Note: the PDK is modified. The flow below ran on IHP SG13G2 with a modified .lib file, in which the cells' delays, pin capacitances and power were randomly rescaled. The results are therefore not those of the original IHP SG13G2. The other PDK files (.lef, .gds, wire RC) are unchanged.

### config.mk
export PLATFORM = ihp-sg13g2
export DESIGN_NAME = ram_rd_streamer
export DESIGN_NICKNAME = d
export VERILOG_FILES = /design/src/rtl/ram_rd_streamer.sv
export SDC_FILE = /design/constraint.sdc
export NUM_CORES = 1
export LEC_CHECK = 0
export CAP_MARGIN = 10
export CORE_ASPECT_RATIO = 0.6
export CORE_MARGIN = 25
export CORE_UTILIZATION = 26
export CTS_CLUSTER_DIAMETER = 60
export CTS_CLUSTER_SIZE = 6
export DETAILED_ROUTE_END_ITERATION = 16
export DONT_BUFFER_PORTS = 1
export LIB_FILES = /design/modified/sg13g2_stdcell_typ_1p20V_25C.lib
export PLACE_DENSITY = 0.38
export SETUP_SLACK_MARGIN = 0.2
export SLEW_MARGIN = 20
export SYNTH_ARGS = -nofsm -noshare
export SYNTH_HDL_FRONTEND = slang
export SYNTH_SLANG_ARGS = --single-unit
### constraint.sdc
create_clock -name clk -period 2.5 [get_ports clk]
set_input_delay 0.375 -clock clk [delete_from_list [all_inputs] [get_ports clk]]
set_output_delay 0.375 -clock clk [all_outputs]
set_load 0.1 [all_outputs]
### src/rtl/ram_rd_streamer.sv
// Read-side sequencer: turns {base,len} commands into RAM read requests and a last-tagged stream.
// Optional RD_STREAMER_STATS_EN adds saturating stall and completed-command counters.
module ram_rd_streamer #(
  parameter int width_p  = 64,
  parameter int els_p    = 256,
  parameter int addr_w_p = $clog2(els_p),
  parameter int len_w_p  = addr_w_p + 1
) (
  input  logic                clk,
  input  logic                rst_n,
  input  logic                cmd_val,
  input  logic [addr_w_p-1:0] cmd_base_addr,
  input  logic [len_w_p-1:0]  cmd_len,
  output logic                cmd_rdy,
  output logic                rd_req_val,
  output logic [addr_w_p-1:0] rd_req_addr,
  input  logic                rd_req_rdy,
  input  logic                rd_resp_val,
  input  logic [width_p-1:0]  rd_resp_data,
  output logic                rd_resp_rdy,
  output logic                out_val,
  output logic [width_p-1:0]  out_data,
  output logic                out_last,
  input  logic                out_rdy,
  output logic                busy
`ifdef RD_STREAMER_STATS_EN
  ,
  output logic [31:0]         stat_stall_cycles,
  output logic [31:0]         stat_cmds_done
`endif
);

  typedef enum logic [1:0] {
    IDLE,
    ISSUE,
    DRAIN
  } state_e;

  localparam logic [len_w_p-1:0]  LOne = 1;
  localparam logic [addr_w_p-1:0] AOne = 1;

  state_e              state_q, state_d;
  logic [addr_w_p-1:0] addr_q, addr_d;
  logic [len_w_p-1:0]  len_q, len_d;
  logic [len_w_p-1:0]  issued_q, issued_d;
  logic [len_w_p-1:0]  rcvd_q, rcvd_d;
  logic                active;
  logic                req_fire;
  logic                out_fire;

  assign active   = (state_q != IDLE);
  assign req_fire = rd_req_val & rd_req_rdy;
  assign out_fire = out_val & out_rdy;

  always_comb begin
    cmd_rdy     = (state_q == IDLE);
    busy        = active;
    rd_req_val  = (state_q == ISSUE) && (issued_q < len_q);
    rd_req_addr = addr_q;
    // Outside a command, responses are stale: sink them, never forward.
    out_val     = active & rd_resp_val;
    out_data    = active ? rd_resp_data : '0;
    rd_resp_rdy = active ? out_rdy : 1'b1;
    out_last    = out_val && (rcvd_q == len_q - LOne);
  end

  always_comb begin
    state_d  = state_q;
    addr_d   = addr_q;
    len_d    = len_q;
    issued_d = issued_q;
    rcvd_d   = rcvd_q;
    if (out_fire) begin
      rcvd_d = rcvd_q + LOne;
    end
    unique case (state_q)
      IDLE: begin
        if (cmd_val && (cmd_len != '0)) begin
          addr_d   = cmd_base_addr;
          len_d    = cmd_len;
          issued_d = '0;
          rcvd_d   = '0;
          state_d  = ISSUE;
        end
      end
      ISSUE: begin
        if (req_fire) begin
          issued_d = issued_q + LOne;
          addr_d   = addr_q + AOne;
          if (issued_q == len_q - LOne) begin
            state_d = DRAIN;
          end
        end
      end
      DRAIN: begin
        if (out_fire && out_last) begin
          state_d = IDLE;
        end
      end
      default: state_d = IDLE;
    endcase
  end

  always_ff @(posedge clk or negedge rst_n) begin
    if (!rst_n) begin
      state_q  <= IDLE;
      addr_q   <= '0;
      len_q    <= '0;
      issued_q <= '0;
      rcvd_q   <= '0;
    end else begin
      state_q  <= state_d;
      addr_q   <= addr_d;
      len_q    <= len_d;
      issued_q <= issued_d;
      rcvd_q   <= rcvd_d;
    end
  end

`ifdef RD_STREAMER_STATS_EN
  logic [31:0] stall_q, stall_d;
  logic [31:0] done_q, done_d;

  always_comb begin
    stall_d = stall_q;
    done_d  = done_q;
    if (out_val && !out_rdy && (stall_q != '1)) begin
      stall_d = stall_q + 32'd1;
    end
    if (out_fire && out_last && (done_q != '1)) begin
      done_d = done_q + 32'd1;
    end
  end

  always_ff @(posedge clk or negedge rst_n) begin
    if (!rst_n) begin
      stall_q <= '0;
      done_q  <= '0;
    end else begin
      stall_q <= stall_d;
      done_q  <= done_d;
    end
  end

  assign stat_stall_cycles = stall_q;
  assign stat_cmds_done    = done_q;
`else
  // Statistics counters are not built in this configuration.
`endif

endmodule

### ihp-sg13g2_excerpts/config.mk
# Excerpt of ihp-sg13g2/config.mk
# A value set with ?= is a default, which the design's own settings replace.
export DONT_USE_CELLS += \
sg13g2_lgcp_1 \
sg13g2_sighold \
sg13g2_slgcp_1 \
sg13g2_dfrbp_2
export CORE_MARGIN ?= 17.5
export PLACE_DENSITY ?= 0.65
export MIN_ROUTING_LAYER    ?= Metal2
export MAX_ROUTING_LAYER    ?= Metal5
### ihp-sg13g2_excerpts/tech.lef
# Excerpt of ihp-sg13g2/lef/sg13g2_tech.lef
LAYER Metal1
  TYPE ROUTING ;
  DIRECTION HORIZONTAL ;
  PITCH 0.42 ;
  WIDTH 0.16 ;
END Metal1
LAYER Metal2
  TYPE ROUTING ;
  DIRECTION VERTICAL ;
  PITCH 0.48 ;
  WIDTH 0.20 ;
END Metal2
LAYER Metal3
  TYPE ROUTING ;
  DIRECTION HORIZONTAL ;
  PITCH 0.42 ;
  WIDTH 0.20 ;
END Metal3
LAYER Metal4
  TYPE ROUTING ;
  DIRECTION VERTICAL ;
  PITCH 0.48 ;
  WIDTH 0.20 ;
END Metal4
LAYER Metal5
  TYPE ROUTING ;
  DIRECTION HORIZONTAL ;
  PITCH 0.42 ;
  WIDTH 0.20 ;
END Metal5
# Excerpt of ihp-sg13g2/lef/sg13g2_stdcell.lef
SITE CoreSite
  CLASS CORE ;
  SIZE 0.48 BY 3.78 ;
END CoreSite
### ihp-sg13g2_excerpts/setRC.tcl
# Excerpt of ihp-sg13g2/setRC.tcl
# kohm/um and pF/um, for estimates until the routed wires are extracted.
set_layer_rc -layer Metal2 -resistance 2.53519E-03 -capacitance 1.69121E-04
set_layer_rc -layer Metal3 -resistance 1.54329E-03 -capacitance 1.82832E-04
set_layer_rc -layer Metal4 -resistance 6.31424E-04 -capacitance 1.66454E-04
set_layer_rc -layer Metal5 -resistance 6.84051E-04 -capacitance 8.57431E-05
set_wire_rc -signal -resistance 2.07259E-03 -capacitance 1.73072E-04
set_wire_rc -clock -resistance 2.48603E-03 -capacitance 1.44812E-04
### ihp-sg13g2_excerpts/modified/cells.lib
/* modified .lib (not the original values) */
/* Excerpt of the modified library that the flow read. It holds, for a selection of cell families,
   the type with the most instances after synthesis of run 1. It also covers part of the worst setup
   path after synthesis of run 1. Delay tables are given for some arcs of that path, cut to the rows
   and columns near its slews and loads. Where several tables fit an arc's edges, the slowest sets
   its delay; tables that set no delay on this path are left out. Further tables are examples, with
   their first few index points only. Other cells, attributes and tables are omitted. */
/* /design/modified/sg13g2_stdcell_typ_1p20V_25C.lib (modified) */
library (sg13g2_stdcell_typ_1p20V_25C) {
  delay_model : table_lookup;
  capacitive_load_unit (1,pf);
  leakage_power_unit : "1pW";
  time_unit : "1ns";
  voltage_unit : "1V";
  nom_voltage : 1.2;
  power_lut_template (POWER_7x7ds1) {
    variable_1 : input_transition_time;
    variable_2 : total_output_net_capacitance;
  }
  lu_table_template (TIMING_DELAY_7x7ds1) {
    variable_1 : input_net_transition;
    variable_2 : total_output_net_capacitance;
  }
  power_lut_template (passive_POWER_7x1ds1) {
    variable_1 : input_transition_time;
  }
  cell (sg13g2_a221oi_1) {
    area : 14.5152;
    pin (Y) {
      direction : "output";
      function : "!((A1*A2)+(B1*B2)+C1)";
      timing () {
        related_pin : "A2";
        timing_sense : negative_unate;
        timing_type : combinational;
        when : "(A1 * B1 * !B2 * !C1)";
        cell_rise (TIMING_DELAY_7x7ds1) {
          index_1 ("0.0186, 0.0966");
          index_2 ("0.001, 0.0234");
          values ( \
            "0.105573, 0.283268", \
            "0.13251, 0.311325" \
          );
        }
      }
      timing () {
        related_pin : "B1";
        timing_sense : negative_unate;
        timing_type : combinational;
        when : "(A1 * !A2 * B2 * !C1)";
        cell_fall (TIMING_DELAY_7x7ds1) {
          index_1 ("0.0966, 0.174");
          index_2 ("0.001, 0.0234, 0.039");
          values ( \
            "0.0687393, 0.162752, 0.220492", \
            "0.0866058, 0.195996, 0.256724" \
          );
        }
      }
    }
    pin (A1) {
      direction : "input";
      capacitance : 0.00302588;
      rise_capacitance : 0.00300008;
      fall_capacitance : 0.00305169;
    }
    pin (A2) {
      direction : "input";
      capacitance : 0.00306252;
      rise_capacitance : 0.00311178;
      fall_capacitance : 0.00301327;
    }
    pin (B1) {
      direction : "input";
      capacitance : 0.00298302;
      rise_capacitance : 0.00297453;
      fall_capacitance : 0.00299151;
    }
    pin (B2) {
      direction : "input";
      capacitance : 0.003081;
      rise_capacitance : 0.00314695;
      fall_capacitance : 0.00301506;
    }
    pin (C1) {
      direction : "input";
      capacitance : 0.00291302;
      rise_capacitance : 0.00299204;
      fall_capacitance : 0.002834;
    }
  }
  cell (sg13g2_a22oi_1) {
    area : 10.8486;
    cell_leakage_power : 81.9304;
    pin (Y) {
      direction : "output";
      function : "!((A1*A2)+(B1*B2))";
    }
    pin (A1) {
      direction : "input";
      capacitance : 0.00316568;
      rise_capacitance : 0.00314218;
      fall_capacitance : 0.00318918;
    }
    pin (A2) {
      direction : "input";
      capacitance : 0.0031576;
      rise_capacitance : 0.00321;
      fall_capacitance : 0.00310522;
    }
    pin (B1) {
      direction : "input";
      capacitance : 0.00309863;
      rise_capacitance : 0.00323855;
      fall_capacitance : 0.00295871;
    }
    pin (B2) {
      direction : "input";
      capacitance : 0.0030757;
      rise_capacitance : 0.00314037;
      fall_capacitance : 0.00301104;
    }
  }
  cell (sg13g2_and2_1) {
    area : 9.072;
    cell_leakage_power : 115.592;
    pin (X) {
      direction : "output";
      function : "(A*B)";
      timing () {
        related_pin : "A";
        timing_sense : positive_unate;
        timing_type : combinational;
        cell_rise (TIMING_DELAY_7x7ds1) {
          index_1 ("0.0186, 0.0966");
          index_2 ("0.001, 0.0234, 0.039");
          values ( \
            "0.078894, 0.160748, 0.212754", \
            "0.1172, 0.200212, 0.252128" \
          );
        }
      }
      internal_power () {
        related_pin : "B";
        rise_power (POWER_7x7ds1) {
          index_1 ("0.0186, 0.0966");
          index_2 ("0.001, 0.0234, 0.039");
          values ( \
            "0.00802574, 0.00843911, 0.00844152", \
            "0.00777254, 0.00814257, 0.00824151" \
          );
        }
      }
    }
    pin (A) {
      direction : "input";
      capacitance : 0.00259341;
      rise_capacitance : 0.00259526;
      fall_capacitance : 0.00259155;
    }
    pin (B) {
      direction : "input";
      capacitance : 0.00258684;
      rise_capacitance : 0.00264129;
      fall_capacitance : 0.00253239;
    }
  }
  cell (sg13g2_buf_1) {
    area : 7.2576;
    cell_leakage_power : 116.936;
    pin (X) {
      direction : "output";
      function : "A";
      timing () {
        related_pin : "A";
        timing_sense : positive_unate;
        timing_type : combinational;
        cell_rise (TIMING_DELAY_7x7ds1) {
          index_1 ("0.0186, 0.0966");
          index_2 ("0.001, 0.0234");
          values ( \
            "0.0651082, 0.151063", \
            "0.108696, 0.195489" \
          );
        }
      }
    }
    pin (A) {
      direction : "input";
      capacitance : 0.00224076;
      rise_capacitance : 0.0022698;
      fall_capacitance : 0.00221171;
    }
  }
  cell (sg13g2_dfrbpq_1) {
    area : 48.9888;
    cell_leakage_power : 352.256;
    pin (Q) {
      direction : "output";
      function : "IQ";
      timing () {
        related_pin : "CLK";
        timing_sense : non_unate;
        timing_type : rising_edge;
        cell_rise (TIMING_DELAY_7x7ds1) {
          index_1 ("0.0186, 0.0966");
          index_2 ("0.001, 0.0234, 0.039");
          values ( \
            "0.254789, 0.361136, 0.431741", \
            "0.316029, 0.423314, 0.494108" \
          );
        }
      }
    }
    pin (CLK) {
      direction : "input";
      capacitance : 0.00276968;
      rise_capacitance : 0.00296935;
      fall_capacitance : 0.00253673;
      internal_power () {
        rise_power (passive_POWER_7x1ds1) {
          index_1 ("0.0186, 0.0966, 0.174");
          values ( \
            "0.0100526, 0.00970106, 0.00972508" \
          );
        }
      }
    }
    pin (D) {
      direction : "input";
      capacitance : 0.00141962;
      rise_capacitance : 0.00140953;
      fall_capacitance : 0.00142972;
    }
    pin (RESET_B) {
      direction : "input";
      capacitance : 0.00508666;
      rise_capacitance : 0.00509659;
      fall_capacitance : 0.00507838;
    }
    ff (IQ,IQN) {
      clear : "RESET_B'";
      clocked_on : "CLK";
      next_state : "D";
    }
  }
  cell (sg13g2_inv_1) {
    area : 5.4432;
    cell_leakage_power : 64.2633;
    pin (Y) {
      direction : "output";
      function : "!(A)";
      timing () {
        related_pin : "A";
        timing_sense : negative_unate;
        timing_type : combinational;
        cell_fall (TIMING_DELAY_7x7ds1) {
          index_1 ("0.0186, 0.0966, 0.174");
          index_2 ("0.001, 0.0234");
          values ( \
            "0.0250536, 0.0909067", \
            "0.0500021, 0.148491", \
            "0.0635126, 0.191388" \
          );
        }
      }
    }
    pin (A) {
      direction : "input";
      capacitance : 0.00298215;
      rise_capacitance : 0.00303597;
      fall_capacitance : 0.00292834;
    }
  }
  cell (sg13g2_mux2_1) {
    area : 18.144;
    cell_leakage_power : 234.022;
    pin (X) {
      direction : "output";
      function : "(!S*A0)+(S*A1)";
      timing () {
        related_pin : "A0";
        timing_sense : positive_unate;
        timing_type : combinational;
        cell_rise (TIMING_DELAY_7x7ds1) {
          index_1 ("0.0186, 0.0966, 0.174");
          index_2 ("0.001, 0.0234");
          values ( \
            "0.0699862, 0.132546", \
            "0.101446, 0.1643", \
            "0.122854, 0.1865" \
          );
        }
      }
    }
    pin (A0) {
      direction : "input";
      capacitance : 0.00194638;
      rise_capacitance : 0.00197611;
      fall_capacitance : 0.00191666;
    }
    pin (A1) {
      direction : "input";
      capacitance : 0.00201923;
      rise_capacitance : 0.00204883;
      fall_capacitance : 0.00198962;
    }
    pin (S) {
      direction : "input";
      capacitance : 0.00353522;
      rise_capacitance : 0.00356761;
      fall_capacitance : 0.00350282;
    }
  }
  cell (sg13g2_nand2_1) {
    area : 7.2576;
    cell_leakage_power : 56.0595;
    pin (Y) {
      direction : "output";
      function : "!(A*B)";
      timing () {
        related_pin : "A";
        timing_sense : negative_unate;
        timing_type : combinational;
        cell_rise (TIMING_DELAY_7x7ds1) {
          index_1 ("0.0186, 0.0966");
          index_2 ("0.001, 0.0234");
          values ( \
            "0.0229452, 0.0877289", \
            "0.0441427, 0.130808" \
          );
        }
      }
    }
    pin (A) {
      direction : "input";
      capacitance : 0.00265506;
      rise_capacitance : 0.00269343;
      fall_capacitance : 0.00261668;
    }
    pin (B) {
      direction : "input";
      capacitance : 0.00273987;
      rise_capacitance : 0.00284835;
      fall_capacitance : 0.00263138;
    }
  }
  cell (sg13g2_nor2_1) {
    area : 7.2576;
    cell_leakage_power : 67.168;
    pin (Y) {
      direction : "output";
      function : "!(A+B)";
    }
    pin (A) {
      direction : "input";
      capacitance : 0.00243254;
      rise_capacitance : 0.00240974;
      fall_capacitance : 0.00245534;
    }
    pin (B) {
      direction : "input";
      capacitance : 0.00233525;
      rise_capacitance : 0.00239422;
      fall_capacitance : 0.00227627;
    }
  }
  cell (sg13g2_nor3_1) {
    area : 9.072;
    pin (Y) {
      direction : "output";
      function : "!(A+B+C)";
      timing () {
        related_pin : "A";
        timing_sense : negative_unate;
        timing_type : combinational;
        cell_rise (TIMING_DELAY_7x7ds1) {
          index_1 ("0.0186, 0.0966");
          index_2 ("0.0648, 0.108");
          values ( \
            "0.694907, 1.10621", \
            "0.726081, 1.13801" \
          );
        }
      }
    }
    pin (A) {
      direction : "input";
      capacitance : 0.00240878;
      rise_capacitance : 0.0023761;
      fall_capacitance : 0.00244146;
    }
    pin (B) {
      direction : "input";
      capacitance : 0.00241781;
      rise_capacitance : 0.00241012;
      fall_capacitance : 0.0024255;
    }
    pin (C) {
      direction : "input";
      capacitance : 0.00231901;
      rise_capacitance : 0.00238094;
      fall_capacitance : 0.00225707;
    }
  }
  cell (sg13g2_o21ai_1) {
    area : 9.072;
    cell_leakage_power : 72.1848;
    pin (Y) {
      direction : "output";
      function : "!((A1+A2)*B1)";
      timing () {
        related_pin : "A2";
        timing_sense : negative_unate;
        timing_type : combinational;
        cell_rise (TIMING_DELAY_7x7ds1) {
          index_1 ("0.0186, 0.0966");
          index_2 ("0.001, 0.0234, 0.039");
          values ( \
            "0.064917, 0.240164, 0.359347", \
            "0.0975661, 0.279711, 0.399285" \
          );
        }
      }
    }
    pin (A1) {
      direction : "input";
      capacitance : 0.00354013;
      rise_capacitance : 0.00363739;
      fall_capacitance : 0.00344287;
    }
    pin (A2) {
      direction : "input";
      capacitance : 0.00350763;
      rise_capacitance : 0.00370392;
      fall_capacitance : 0.00331134;
    }
    pin (B1) {
      direction : "input";
      capacitance : 0.00337011;
      rise_capacitance : 0.0034646;
      fall_capacitance : 0.00327562;
    }
  }
  cell (sg13g2_or2_1) {
    area : 9.072;
    cell_leakage_power : 65.4901;
    pin (X) {
      direction : "output";
      function : "(A+B)";
      timing () {
        related_pin : "A";
        timing_sense : positive_unate;
        timing_type : combinational;
        cell_rise (TIMING_DELAY_7x7ds1) {
          index_1 ("0.0186, 0.0966, 0.174");
          index_2 ("0.001, 0.0234");
          values ( \
            "0.082859, 0.179841", \
            "0.13749, 0.235241", \
            "0.172721, 0.27175" \
          );
        }
      }
    }
    pin (A) {
      direction : "input";
      capacitance : 0.00227125;
      rise_capacitance : 0.00226256;
      fall_capacitance : 0.00227993;
    }
    pin (B) {
      direction : "input";
      capacitance : 0.00211335;
      rise_capacitance : 0.00216104;
      fall_capacitance : 0.00206565;
    }
  }
  cell (sg13g2_xnor2_1) {
    area : 14.5152;
    cell_leakage_power : 200.61;
    pin (Y) {
      direction : "output";
      function : "!(A^B)";
      timing () {
        related_pin : "A";
        timing_sense : non_unate;
        timing_type : combinational;
        cell_rise (TIMING_DELAY_7x7ds1) {
          index_1 ("0.0186, 0.0966");
          index_2 ("0.001, 0.0234");
          values ( \
            "0.0821381, 0.281487", \
            "0.123726, 0.33006" \
          );
        }
      }
      internal_power () {
        related_pin : "B";
        rise_power (POWER_7x7ds1) {
          index_1 ("0.0186, 0.0966");
          index_2 ("0.001, 0.0234");
          values ( \
            "0.00604554, 0.00602042", \
            "0.00578928, 0.00590909" \
          );
        }
      }
    }
    pin (A) {
      direction : "input";
      capacitance : 0.004385;
      rise_capacitance : 0.00441088;
      fall_capacitance : 0.00435911;
    }
    pin (B) {
      direction : "input";
      capacitance : 0.00396888;
      rise_capacitance : 0.0039855;
      fall_capacitance : 0.00395227;
    }
  }
}
# results with the modified .lib
---- Word level (Yosys, flattened, before mapping) ----
Cells that the tools add are included.
cells by class
  $add $sub $neg .......................... 4
  magnitude comparators ................... 1
  equality and inequality tests ........... 8
  reductions and logical operators ........ 11
  bitwise gates (word level) .............. 3
  multiplexer cells ....................... 16
operators with widths
  kind                                              number
  two-way mux 64 bit                                1
  two-way mux 9 bit                                 5
  adder 9 x 1 -> 9 bit, second input constant       2
  == test 9 bit                                     2
  case mux 9 bit (2 select lines)                   1
  two-way mux 8 bit                                 2
  case mux 8 bit (2 select lines)                   1
  less-than comparator 9 bit                        1
  nonzero test 9 bit                                1
  subtractor 9 x 1 -> 9 bit, second input constant  1
  adder 8 x 1 -> 8 bit, second input constant       1
  two-way mux 2 bit                                 4
  case mux 2 bit (3 select lines)                   1
  logical AND 1 bit                                 4
  != test 2 x 1 -> 1 bit, second input constant     2
  != test 2 bit, second input constant              2
  AND reduction 4 bit                               1
  nonzero test 2 bit                                2
  bitwise AND 1 bit                                 3
  AND reduction 3 bit                               1
  == test 2 x 1 -> 1 bit, second input constant     1
  == test 2 bit, second input constant              1
  zero test 2 bit                                   1
  AND reduction 2 bit                               1
  two-way mux 1 bit                                 1
storage, ports and cells
  register bits after elaboration ......... 37
  output and inout bits ................... 78
  logic and storage cells ................. 48
  input port bits ......................... 87

---- Logic depth before layout (Yosys ltp) ----
Gate-level depths: netlist of run 1.
  depth in word-level cells ............... 6
  gate-level depth with buffers ........... 9

---- Worst setup path before layout of run 1 ----
Ideal clock, no wire load.
  path kind ............................... register to output
  start ................................... register len_q[2]
  end ..................................... output rd_req_val
  cell stages (with the launch flop) ...... 7
  setup slack ............................. 0.235 ns
  required time ........................... 2.125 ns
  arrival time ............................ 1.890 ns
  buffers on the path ..................... 0
  path through ............................ dfrbpq_1 > inv_1 > a221oi_1 > a221oi_1 > o21ai_1 > a21oi_1 > nor3_1
between the ends
  longest elaborated chain between the ends .. 2
RTL lines
  element                     RTL line  source
  start, declared             44        logic [len_w_p-1:0] len_q, len_d;
  start signal, assigned      114       len_q <= len_d;
  less-than comparator 9 bit  58        rd_req_val = (state_q == ISSUE) && (issued_q < len_q);
  logical AND 1 bit           58
  end, declared               15        output logic rd_req_val,
Every way passes these cells.

---- Worst setup path in the final report of run 1 ----
  start ................................... register len_q[2]
  end ..................................... output out_last
between the ends
  longest elaborated chain between the ends .. 3
RTL lines
  element                    RTL line  source
  subtractor 9 x 1 -> 9 bit  64        out_last = out_val && (rcvd_q == len_q - LOne);
  == test 9 bit              64
  logical AND 1 bit          64
  end, declared              23        output logic out_last,
Every way passes these cells.

---- Cells and area after synthesis of run 1, for the excerpt's cell types ----
cells by type
  cell              number  total area (µm²)
  and2_1            76      689.5
  dfrbpq_1          37      1,812.6
  nor2_1            31      225.0
  o21ai_1           26      235.9
  nand2_1           22      159.7
  inv_1             20      108.9
  xnor2_1           17      246.8
  nor3_1            16      145.2
  a22oi_1           15      162.7
  buf_1             15      108.9
  mux2_1            11      199.6
  a221oi_1          4       58.1
  or2_1             4       36.3
  other types (19)  90      1,043.3
  all cells         384     5,232.2

---- Worst setup path after synthesis of run 1, arc by arc ----
Ideal clock, no wire load.
start of the path
  path kind ............................... register to output
  clock arrival at the launching flip-flop .. 0.0000 ns
arcs
  cell      arc       edge in and out  input slew (ns)  load capacitance (pF)  cell delay (ns)
  dfrbpq_1  CLK -> Q  rise -> rise     0.0000           0.0204                 0.3320
  inv_1     A -> Y    rise -> fall     0.1492           0.0065                 0.0880
  a221oi_1  A2 -> Y   fall -> rise     0.0624           0.0060                 0.1603
  a221oi_1  B1 -> Y   rise -> fall     0.1302           0.0057                 0.0978
  o21ai_1   A2 -> Y   fall -> rise     0.0794           0.0032                 0.1078
  a21oi_1   A2 -> Y   rise -> fall     0.0849           0.0024                 0.0665
  nor3_1    A -> Y    fall -> rise     0.0376           0.1000                 1.0378
at the end point
  arrival time ............................ 1.8902 ns
  required time ........................... 2.1250 ns
  setup slack ............................. 0.2348 ns

# results with the modified .lib
==> results.md, run 1 <==
* Result of the run: finished clean
* Cell at the root of the clock tree: buf_8
* Type of the worst min-delay path: input port to register
* Worst Max-Slew Pin Slew at between 0.6 and 0.7 ns
* Setup slack of the critical path after layout at 0.2547 ns
* Floorplan Core Area at 0.01931 mm^2
* Max H-tree Level at 3
* Maximum frequency from static timing analysis at 445.4 MHz
* Setup slack on the worst flop-to-flop path at 0.42 ns
* Unrepaired setup endpoints after global routing: yes
* Pre-antenna DRT Iters at 5
* CP required at approximately 2.1 ns
* Worst Setup Slack post-DPL at 0.3750 ns
* Unique cell type count in the Yosys netlist at 32
* Worst path cell trace: or4_1 > or3_2 > mux2_1 > o21ai_1 > and3_2 > buf_16
* Max_slew headroom at 75.63%
* Final count of negative-setup-slack endpoints at 0
* Max-cap violations at 0
* Wire length on Metal3 at 6972 um
* Max Clock Skew at 0.004983 ns
* Number of sinks handled by clock tree synthesis at 37
* Max IR drop VDD at 0.01123 V
* Nets in the synthesized netlist at 471
* Longest individual stage delay on the worst path at 0.37 ns
* Crit path max-delay cell type: or4_1
* Number of input and output port buffers inserted at 0
* Vias in the first global route at 3,090
* Critical path startpoint category: register
* Post-layout total power at roughly 2.9 mW
* Nets@finish at 570
* Final-report max-slew violation count at 0
* Clock insertion delay at the later pin of the skew report at 0.24 ns
* Terminating pin of the worst hold path: len_q[2]
* Ratio of final minimum period to clock period at 89.81%
* Cell area after synthesis at 0.005233 mm^2
* Pins over their fanout limit at 0
* Detail Route Metal4 WL at around 120 um
* Yosys warns at 1
* Wire length the detailed router placed on Metal2 at 9169 um
* Per-cell via count in the routed design at slightly below 6
* Sequential-to-total area share from yosys stat at roughly 35%
* Setup Crit Path Kind: register to primary output
* Clock tree from TritonCTS: done
* Final RePlAce weighted congestion at roughly 0.56
* Wire per inst at 33.60 um
* Highest fanout seen on the critical path at 6
* Clock Path Buffers at 2
* Post-layout minimum cycle time at around 2.2 ns
* Via count at 2,817
* Total routing usage reported by global routing at 5.733%
* Routed Antenna Nets at 0
* Y dimension of the die at 159.9 um
* Number of DRC markers in iteration 0 at roughly 90
* Count of inserted antenna diode cells at 0
* Area of the die at 0.03728 mm^2
* Clock transition at the registers of the reported paths at around 0.04 ns
* Power density over the cells at around 430 mW/mm^2
* Standby leakage power at approximately 900 nW
* Mean post-synth cell area at approximately 14 um^2
* Leading register cell type out of synthesis: dfrbpq_1
* Initial core utilization at 27.11%
* Number of cells on the worst hold path at 2
* Total overflow reported by the global router at 0
* Capture instance of the worst register-to-register path: rd_req_addr[0]
* Die width at 233.1 um
* Worst-case reg-to-reg path depth at 7
* Number of hold-slack violations in the final timing report at 0
* Share of layout cells above drive strength 1 at around a fifth
* Nature of the critical path endpoint: primary output
* DPL Wire Length at between 10,000 and 15,000 um
* I/O pin count at 165
* Wire length of the first global-routing pass at 23,750 um
* Number of synthesized register bits at 37
* Synthesis-to-layout area growth at 30.06%
* Arrival @ worst endpoint at 1.87 ns
* Tapcells inserted at 0
* Antenna violations before repair at 0
* Startpoint of the most critical register-to-register path: len_q[8]
* Routed wire length at 16,260 um
* Clock buffers created by TritonCTS at 9
* Number of cells produced by synthesis at between 300 and 400
* Largest net degree at the start of global routing at 38
* Floorplan row count at 28
* Filler cell count at 1,262
* Beginning of the worst hold path: cmd_len[2]
* DRC Markers at 0
* Setup TNS at 0 ns
## synthesized netlist by cell type (2+ instances only)
cell / n / share of area [%]
a221oi_1: 4 / 1.1
nand2_1: 22 / 3.1
nor3_1: 16 / 2.8
and2_1: 76 / 13
nand2b_1: 13 / 2.3
buf_1: 15 / 2.1
a21oi_1: 8 / 1.4
dfrbpq_1: 37 / 35
nor2b_1: 9 / 1.6
nor3_2: 3 / 0.94
nor4_1: 6 / 1.2
or3_2: 3 / 0.83
nor2_1: 31 / 4.3
a21o_1: 4 / 0.97
nor4_2: 2 / 0.83
and3_1: 5 / 1.2
or4_1: 2 / 0.55
a22oi_1: 15 / 3.1
o21ai_1: 26 / 4.5
inv_1: 20 / 2.1
buf_8: 3 / 1.4
nand3_1: 18 / 3.1
xor2_1: 5 / 1.4
buf_4: 2 / 0.55
or2_1: 4 / 0.69
nand4_1: 3 / 0.62
xnor2_1: 17 / 4.7
mux2_1: 11 / 3.8
## kinds of logic after synthesis
family / after synthesis / synth area share [%]
muxes: 12 / 4.196
and+or+nand+nor: 215 / 37.73
xor gates and xnor gates: 22 / 6.103
DFF: 37 / 34.64
AOI/OAI and AO/OA: 57 / 11.09
buffers and inverters: 41 / 6.242
## metrics by stage
| stage | cells | util (%) | area [um^2] | hold slack [ns] |
|---|---|---|---|---|
| 4_1_cts | 476 | 34.71 | 6701 | 0.2403 |
| 3_3_place_gp | 462 | 33.37 | 6443 | 0.4633 |
| 2_1_floorplan | 384 | - | 5233 | 0.4360 |
| 5_1_grt | 484 | 35.25 | 6806 | 0.2334 |
| 3_5_place_dp | 462 | 33.37 | 6443 | 0.4716 |
| 6_report | 484 | 35.25 | 6806 | 0.2595 |
## metal layers
metal	up-vias	share of wire, %	global-route usage, %
Metal4	0	0.76	0
Metal1	1527	-	-
Metal5	-	0	0
Metal2	1272	56	13.84
Metal3	18	43	9.528
## where the power goes
group | total (mW) | switching, mW | internal (mW)
registers | 1.12 | 0.136 | 0.980
clock network | 0.369 | 0.168 | 0.200
logic | 1.42 | 0.924 | 0.491
total | 2.90 | 1.23 | 1.67
## area by class of cell
type	count	area, um^2	area share [%]
clock buffers	9	212.3	3.119
clock inverters	3	16.33	0.2399
inverters	20	110.7	1.626
multi-input cells	306	3106	45.64
flip-flops and latches	37	1818	26.71
repair buffers	109	1542	22.66
## flip-flops by register name (all words and copies together), names as in the netlist
| name | flops |
|---|---|
| rd_req_addr | 8 |
| issued_q | 9 |
| state_q | 2 |
| len_q | 9 |
| rcvd_q | 9 |
## repair_timing
| action | in CTS | in global routing |
|---|---|---|
| endpoints found under the setup margin | 9 | 11 |
| gates resized for setup | 4 | 9 |
| hold buffers | 0 | 0 |
| pin swaps | 3 | 4 |
| setup buffers | 2 | 8 |
| hold endpoints to repair | 0 | 0 |
## worst max-delay path by stage
stage              from         end  slack (ns)  depth (start not counted)
2_1_floorplan  len_q[2]  rd_req_val        0.23                          6
4_1_cts        len_q[1]    out_last        0.18                          6
6_report       len_q[2]    out_last        0.25                          6
3_3_place_gp   len_q[1]    out_last        0.42                          6
5_1_grt        len_q[2]    out_last        0.13                          6
3_5_place_dp   len_q[2]    out_last        0.38                          6
## placed cells by master (no fill, tap or decap), drive strengths merged
| cell | Yosys | final |
|---|---|---|
| buf | 21 | 118 |
| nand2b | 13 | 13 |
| a22oi | 15 | 15 |
| or3 | 3 | 3 |
| nand4 | 3 | 3 |
| a21o | 4 | 4 |
| and4 | 1 | 1 |
| and3 | 5 | 5 |
| or4 | 2 | 2 |
| nand3b | 1 | 1 |
| xor2 | 5 | 5 |
| o21ai | 26 | 26 |
| nor2b | 9 | 9 |
| nor3 | 19 | 19 |
| nand2 | 22 | 22 |
| nand3 | 18 | 18 |
| a21oi | 8 | 8 |
| xnor2 | 17 | 17 |
| nor4 | 8 | 8 |
| and2 | 76 | 76 |
| mux2 | 12 | 12 |
| inv | 20 | 23 |
| nor2 | 31 | 31 |
| or2 | 4 | 4 |
| a221oi | 4 | 4 |
| dfrbpq | 37 | 37 |
## critical path, delay by kind of cell, from the launching register on
family | cells | cell delay [ns]
simple gates | 3 | 0.93
flops | 1 | 0.33
buf+inv | 1 | 0.15
mux | 1 | 0.12
compound gates | 1 | 0.10
(Power assumes the default switching activity.)
==> inputs of run 2 (changes only) <==
--- a/config.mk
+++ b/config.mk
@@ -8,13 +8,13 @@
 export CAP_MARGIN = 10
 export CORE_ASPECT_RATIO = 0.6
 export CORE_MARGIN = 25
-export CORE_UTILIZATION = 26
+export CORE_UTILIZATION = 50
 export CTS_CLUSTER_DIAMETER = 60
 export CTS_CLUSTER_SIZE = 6
 export DETAILED_ROUTE_END_ITERATION = 16
 export DONT_BUFFER_PORTS = 1
 export LIB_FILES = /design/modified/sg13g2_stdcell_typ_1p20V_25C.lib
-export PLACE_DENSITY = 0.38
+export PLACE_DENSITY = 0.65
 export SETUP_SLACK_MARGIN = 0.2
 export SLEW_MARGIN = 20
 export SYNTH_ARGS = -nofsm -noshare
# results with the modified .lib
==> run 2 against run 1 <==
Combinational power about the same. Non-clock buffer count down 2. Clock power is 34% lower. Sequential power barely moved. Setup slack got worse by 0.074 ns. Sequential share of layout area rose by 0.96 points. Hold slack got worse by 0.082 ns. Critical endpoint unchanged. Largest power group unchanged.
==> results.md, run 2 (synthesis results as in run 1) <==
* Arrival @ worst endpoint at 1.94 ns
* Number of DRC markers in iteration 0 at 122
* Final RePlAce weighted congestion at ~0.6
* Initial core utilization at 52.63%
* Number of sinks handled by clock tree synthesis at 37
* Clock buffers created by TritonCTS at 9
* Pre-antenna DRT Iters at 4
* Maximum frequency from static timing analysis at around 430 MHz
* Unrepaired setup endpoints after global routing: yes
* Setup TNS at 0 ns
* Antenna violations before repair at 0
* Number of hold buffers added after CTS at 0
* Filler cell count at between 500 and 600
* Clock Path Buffers at 2
* Highest fanout seen on the critical path at 5
* Largest regs: issued_q x9, len_q x9, rcvd_q x9
* CP required at 2.12 ns
* Die width at about 180 um
* Total overflow reported by the global router at 0
* Result of the run: finished clean
* Final count of negative-setup-slack endpoints at 0
* Floorplan Core Area at ~0.01 mm^2
* Cell at the root of the clock tree: buf_4
* Per-cell via count in the routed design at 6.081
* DRC Markers at 0
* Most frequent cells in the layout: and2_1 (76), buf_4 (47), buf_1 (36)
* Standby leakage power at 258.9 nW
* Clock transition at the registers of the reported paths at roughly 0.060 ns
* Clock tree from TritonCTS: done
* Pins over their fanout limit at 0
* Clock insertion delay at the later pin of the skew report at approximately 0.32 ns
* Number of cells after detailed placement at 462
* Max-cap violations at 0
* Synthesis-to-layout area growth at 25.69%
* Power density over the cells at around 420 mW/mm^2
* Type of the worst min-delay path: input port to register
* Wire length of the first global-routing pass at ~22,000 um
* Routed Antenna Nets at 0
* Floorplan row count at 20
* Nets@finish at 568
* Tapcells inserted at 0
* Critical path startpoint category: register
* Largest net degree at the start of global routing at 38
* Max IR drop VDD at 0.01046 V
* Final-report max-slew violation count at 0
* Y dimension of the die at 129.2 um
* Max Clock Skew at 0.007825 ns
* Sequential standard cell area at 0.001820 mm^2
* Multi-input combinational cell area at 0.003104 mm^2
* Leading cell type in the layout, fill and taps excluded: and2_1
* Vias in the first global route at between 3,000 and 4,000
* Setup Crit Path Kind: register to primary output
* Share of layout cells above drive strength 1 at 20.12%
* Ratio of final minimum period to clock period at 92.77%
* Max_slew headroom at between 70% and 80%
* I/O pin count at 165
* DPL Wire Length at 12,680 um
* Wire per inst at between 30 and 40 um
* Routed wire length at 15,050 um
* Count of inserted antenna diode cells at 0
* Total routing usage reported by global routing at 8.446%
* Post-layout minimum cycle time at approximately 2.3 ns
* Area of the die at 0.02353 mm^2
* Number of hold-slack violations in the final timing report at 0
* Worst Max-Slew Pin Slew at 0.6157 ns
* Count of non-filler cells in the finished layout at 482
* Nature of the critical path endpoint: primary output
* Number of input and output port buffers inserted at 0
* Via count at 2,931
* Max H-tree Level at 3
## run 2: power breakdown
part	total, mW	switching, mW	internal (mW)
Combinational	1.40	0.934	0.471
Sequential	1.11	0.137	0.976
Clock	0.242	0.140	0.102
Total	2.76	1.21	1.55
## run 2: final timing paths
check	start	end	slack (ns)	cells past startpoint
setup / recovery	len_q[3]	out_last	0.18	6
hold reg to reg	state_q[1]	state_q[0]	0.47	1
hold / removal	cmd_len[4]	len_q[4]	0.18	2
max in group asynchronous	rst_n	issued_q[5]	2.23	0
min in group asynchronous	rst_n	state_q[0]	0.21	0
setup reg to reg	len_q[8]	rd_req_addr[0]	0.34	7
## run 2: layout make-up
class	count	area share, %
Sequential cell	37	27.67
Clock inverter	3	0.2483
Timing Repair Buffer	107	21.21
Multi-Input combinational cell	306	47.20
Clock buffer	9	1.986
Inverter	20	1.683
## run 2: worst max-delay path, stage by stage (launching register included)
cell      delay (ns)
dfrbpq_2        0.35
or4_1           0.38
or3_2           0.30
mux2_1          0.12
o21ai_1         0.10
and3_2          0.23
buf_16          0.15
## run 2: what timing repair did
action | in CTS | in global routing
gates resized for setup | 8 | 9
pin swaps | 3 | 4
setup buffers | 3 | 5
setup endpoints to repair | 24 | 43
## run 2: through the flow
step           cell area [um^2]  utilization (%)  power [mW]  hold slack (ns)  setup WS [ns]
2_1_floorplan              5233                -       2.205           0.4360         0.2348
3_3_place_gp               6287            63.23       2.443           0.4683         0.4291
3_5_place_dp               6287            63.23       2.485           0.4717         0.3661
4_1_cts                    6512            65.49       2.742           0.1678         0.1692
5_1_grt                    6577            66.15       2.912           0.1541        0.05253
6_report                   6577            66.15       2.760           0.1775         0.1806
## run 2: per-layer routing
metal | routed length, um | vias to the layer above | part of all wire (%) | track usage, %
Metal4 | 186 | 2 | 1.2 | 0
Metal3 | 6286 | 40 | 42 | 12.86
Metal5 | 2 | - | 0.013 | 0
Metal2 | 8569 | 1373 | 57 | 22.22
Metal1 | - | 1516 | - | -
==> inputs of run 3 (changes only) <==
--- a/config.mk
+++ b/config.mk
@@ -9,10 +9,12 @@
 export CORE_ASPECT_RATIO = 0.6
 export CORE_MARGIN = 25
 export CORE_UTILIZATION = 50
+export CTS_BUF_LIST = sg13g2_buf_8
 export CTS_CLUSTER_DIAMETER = 60
 export CTS_CLUSTER_SIZE = 6
 export DETAILED_ROUTE_END_ITERATION = 16
 export DONT_BUFFER_PORTS = 1
+export GPL_TIMING_DRIVEN = 0
 export LIB_FILES = /design/modified/sg13g2_stdcell_typ_1p20V_25C.lib
 export PLACE_DENSITY = 0.65
 export SETUP_SLACK_MARGIN = 0.2
# results with the modified .lib
==> run 3 against run 2 <==
Critical path depth up 2. Final cell count is 11% lower. Largest power group is now sequential cells. Register-to-register slack worse by 0.25 ns. Non-clock buffer count down 54. Clock-buffer cell count stayed put. Sequential power increased by 21%. Final area shrank 9.4%. Via count decreased by 7.8%. Clock skew fell by 0.0045 ns. Core utilization is 6.2 points lower.
==> results.md, run 3 (synthesis results as in run 1) <==
* Largest net degree at the start of global routing at 38
* Vias in the first global route at approximately 2,800
* Number of cells on the worst hold path at 2
* Share of layout cells above drive strength 1 at around 23%
* Maximum frequency from static timing analysis at around 410 MHz
* Setup Crit Path Kind: register to primary output
* Y dimension of the die at 129.2 um
* Final std cell area, no fill at 0.005962 mm^2
* I/O pin count at 165
* Terminating pin of the worst hold path: len_q[3]
* Clock tree from TritonCTS: done
* Area of the die at between 0.02 and 0.025 mm^2
* Via count at 2,703
* Floorplan row count at 20
* Number of input and output port buffers inserted at 0
* Final count of negative-setup-slack endpoints at 0
* Initial core utilization at 52.63%
* Max IR drop VDD at roughly 0.0035 V
* Metal4 capacity usage during global routing at 0%
* Die width at 182.1 um
* Number of sinks handled by clock tree synthesis at 37
* Total overflow reported by the global router at 0
* Post-layout minimum cycle time at 2.460 ns
* Wire length of the first global-routing pass at 21,380 um
* Standby leakage power at 285.8 nW
* Filler cell count at 565
* Number of DRC markers in iteration 0 at 106
* Nets@finish at 514
* Ratio of final minimum period to clock period at 98.39%
* Arrival @ worst endpoint at 2.08 ns
* Cell at the root of the clock tree: buf_8
* Most frequent cells in the layout: and2_2 (44), dfrbpq_1 (34), and2_1 (32)
* Placement-stage cell area at 0.005334 mm^2
* Routed Antenna Nets at 0
* Cell Int Power at 1.653 mW
* Final RePlAce weighted congestion at 0.6254
* Crit path from: len_q[1]
* Capture instance of the worst register-to-register path: state_q[0]
* Unrepaired setup endpoints after global routing: yes
* Clock Path Buffers at 2
* Count of inserted antenna diode cells at 0
* Synthesis-to-layout area growth at 13.94%
* Wire per inst at around 35 um
* Crit path max-delay cell type: and3_2
* Nature of the critical path endpoint: primary output
* DPL Wire Length at 12,310 um
* DRC Markers at 0
* CP required at 2.12 ns
* Metal2 usage at 19.85%
* Final-report max-slew violation count at 0
* Floorplan Core Area at between 0.009 and 0.01 mm^2
* Longest individual stage delay on the worst path at 0.39 ns
* Pins over their fanout limit at 0
* Number of hold-slack violations in the final timing report at 0
* Total routing usage reported by global routing at 8.336%
* Routed wire length at 14,960 um
* Most heavily used metal layer in global routing: Metal2
* Reported net switching power at 1.216 mW
* Number of hold buffers added after CTS at 0
* Result of the run: finished clean
* Type of the worst min-delay path: input port to register
* Antenna violations before repair at 0
* Highest fanout seen on the critical path at 4
* Largest regs: issued_q x9, len_q x9, rcvd_q x9
* Critical path startpoint category: register
* Sw Share at 42.38%
* Max_slew headroom at between 60% and 70%
* Leading cell type in the layout, fill and taps excluded: and2_2
* Clock buffers created by TritonCTS at 9
* Worst-case reg-to-reg path depth at 12
* Beginning of the worst hold path: cmd_len[3]
* Metal3 demand-to-capacity share in global routing at 14.23%
* Power share of the sequential group at 46.7%
* Power density over the cells at 481.1 mW/mm^2
* Startpoint of the most critical register-to-register path: len_q[1]
* Combinational cell fraction of total power at 40.4%
* Worst path cell trace: buf_8 > buf_16 > or4_1 > or4_1 > buf_8 > a21o_1 > nand3_1 > and3_2
* Max Clock Skew at 0.003321 ns
* Setup TNS at 0 ns
* Pre-antenna DRT Iters at 4
* Max H-tree Level at 3
* Worst Max-Slew Pin Slew at 0.7929 ns
* Per-cell via count in the routed design at 6.315
* Clock transition at the registers of the reported paths at 0.04 ns
* Tapcells inserted at 0
* Clock network fraction of total power at 12.9%
* Max-cap violations at 0
* Clock insertion delay at the later pin of the skew report at 0.24 ns
* Setup slack on the worst flop-to-flop path at ~0.090 ns
[run 3: cell count changes in the layout (fill, tap and decap cells not counted), moves of 4 or more]
cell and delta:
buf_4 -41, and2_1 -44, and2_2 +44, buf_1 -8, buf_2 -4
[run 3: layout make-up]
cell class,instances,area [um^2],share of cell area [%]
timing repair buffer,32,342.9,5.752
buffer,21,257.6,4.321
clock buffer,9,212.3,3.561
multi-input combinational,306,3201,53.68
inverter,20,114.3,1.917
clock inverter,3,16.33,0.2739
sequential,37,1818,30.49
[run 3: how the worst max path moves through the flow]
| stage | endpoint | slack [ns] | cells past startpoint |
|---|---|---|---|
| 2_1_floorplan | rd_req_val | 0.23 | 6 |
| 3_3_place_gp | rd_req_val | -0.04 | 6 |
| 3_5_place_dp | rd_req_val | -0.56 | 7 |
| 4_1_cts | out_last | -0.006 | 8 |
| 5_1_grt | out_last | -0.07 | 8 |
| 6_report | out_last | 0.04 | 8 |
[run 3: through the flow]
stage / power, mW / hold slack (ns) / worst slack, ns / utilization (%) / std cells
finish: 2.869 / 0.2551 / 0.04017 / 59.96 / 428
CTS: 2.829 / 0.2492 / -0.006009 / 57.96 / 416
detailed placement: 2.416 / 0.4793 / -0.5591 / 53.65 / 398
global placement: 2.371 / 0.4682 / -0.04380 / 52.63 / 384
global route: 3.019 / 0.2373 / -0.07256 / 59.96 / 428
floorplan: 2.205 / 0.4360 / 0.2348 / - / 384
[run 3: per-layer routing]
metal	wire (um)	vias to the layer above	share of wire [%]
Metal5	0	-	0
Metal4	108	0	0.72
Metal3	6768	23	45
Metal2	8084	1273	54
Metal1	-	1407	-
[run 3: critical path, delay by kind of cell, from the launching register on]
| family | cells | cell delay, ns |
|---|---|---|
| compound gates | 1 | 0.09 |
| flops | 1 | 0.31 |
| buf+inv | 3 | 0.34 |
| simple gates | 4 | 1.10 |
[run 3: what timing repair did]
| action | in CTS | in global routing |
|---|---|---|
| gates resized for setup | 50 | 35 |
| endpoints found under the setup margin | 53 | 84 |
| setup buffers | 6 | 7 |
| pin swaps | 13 | 16 |
[run 3: power groups by stage]
stage | registers [mW] | logic (mW) | clock network, mW
global placement | 1.35 | 1.02 | 0
CTS | 1.34 | 1.11 | 0.372
floorplan | 1.30 | 0.907 | 0
detailed placement | 1.35 | 1.07 | 0
finish | 1.34 | 1.16 | 0.370
global route | 1.37 | 1.25 | 0.396
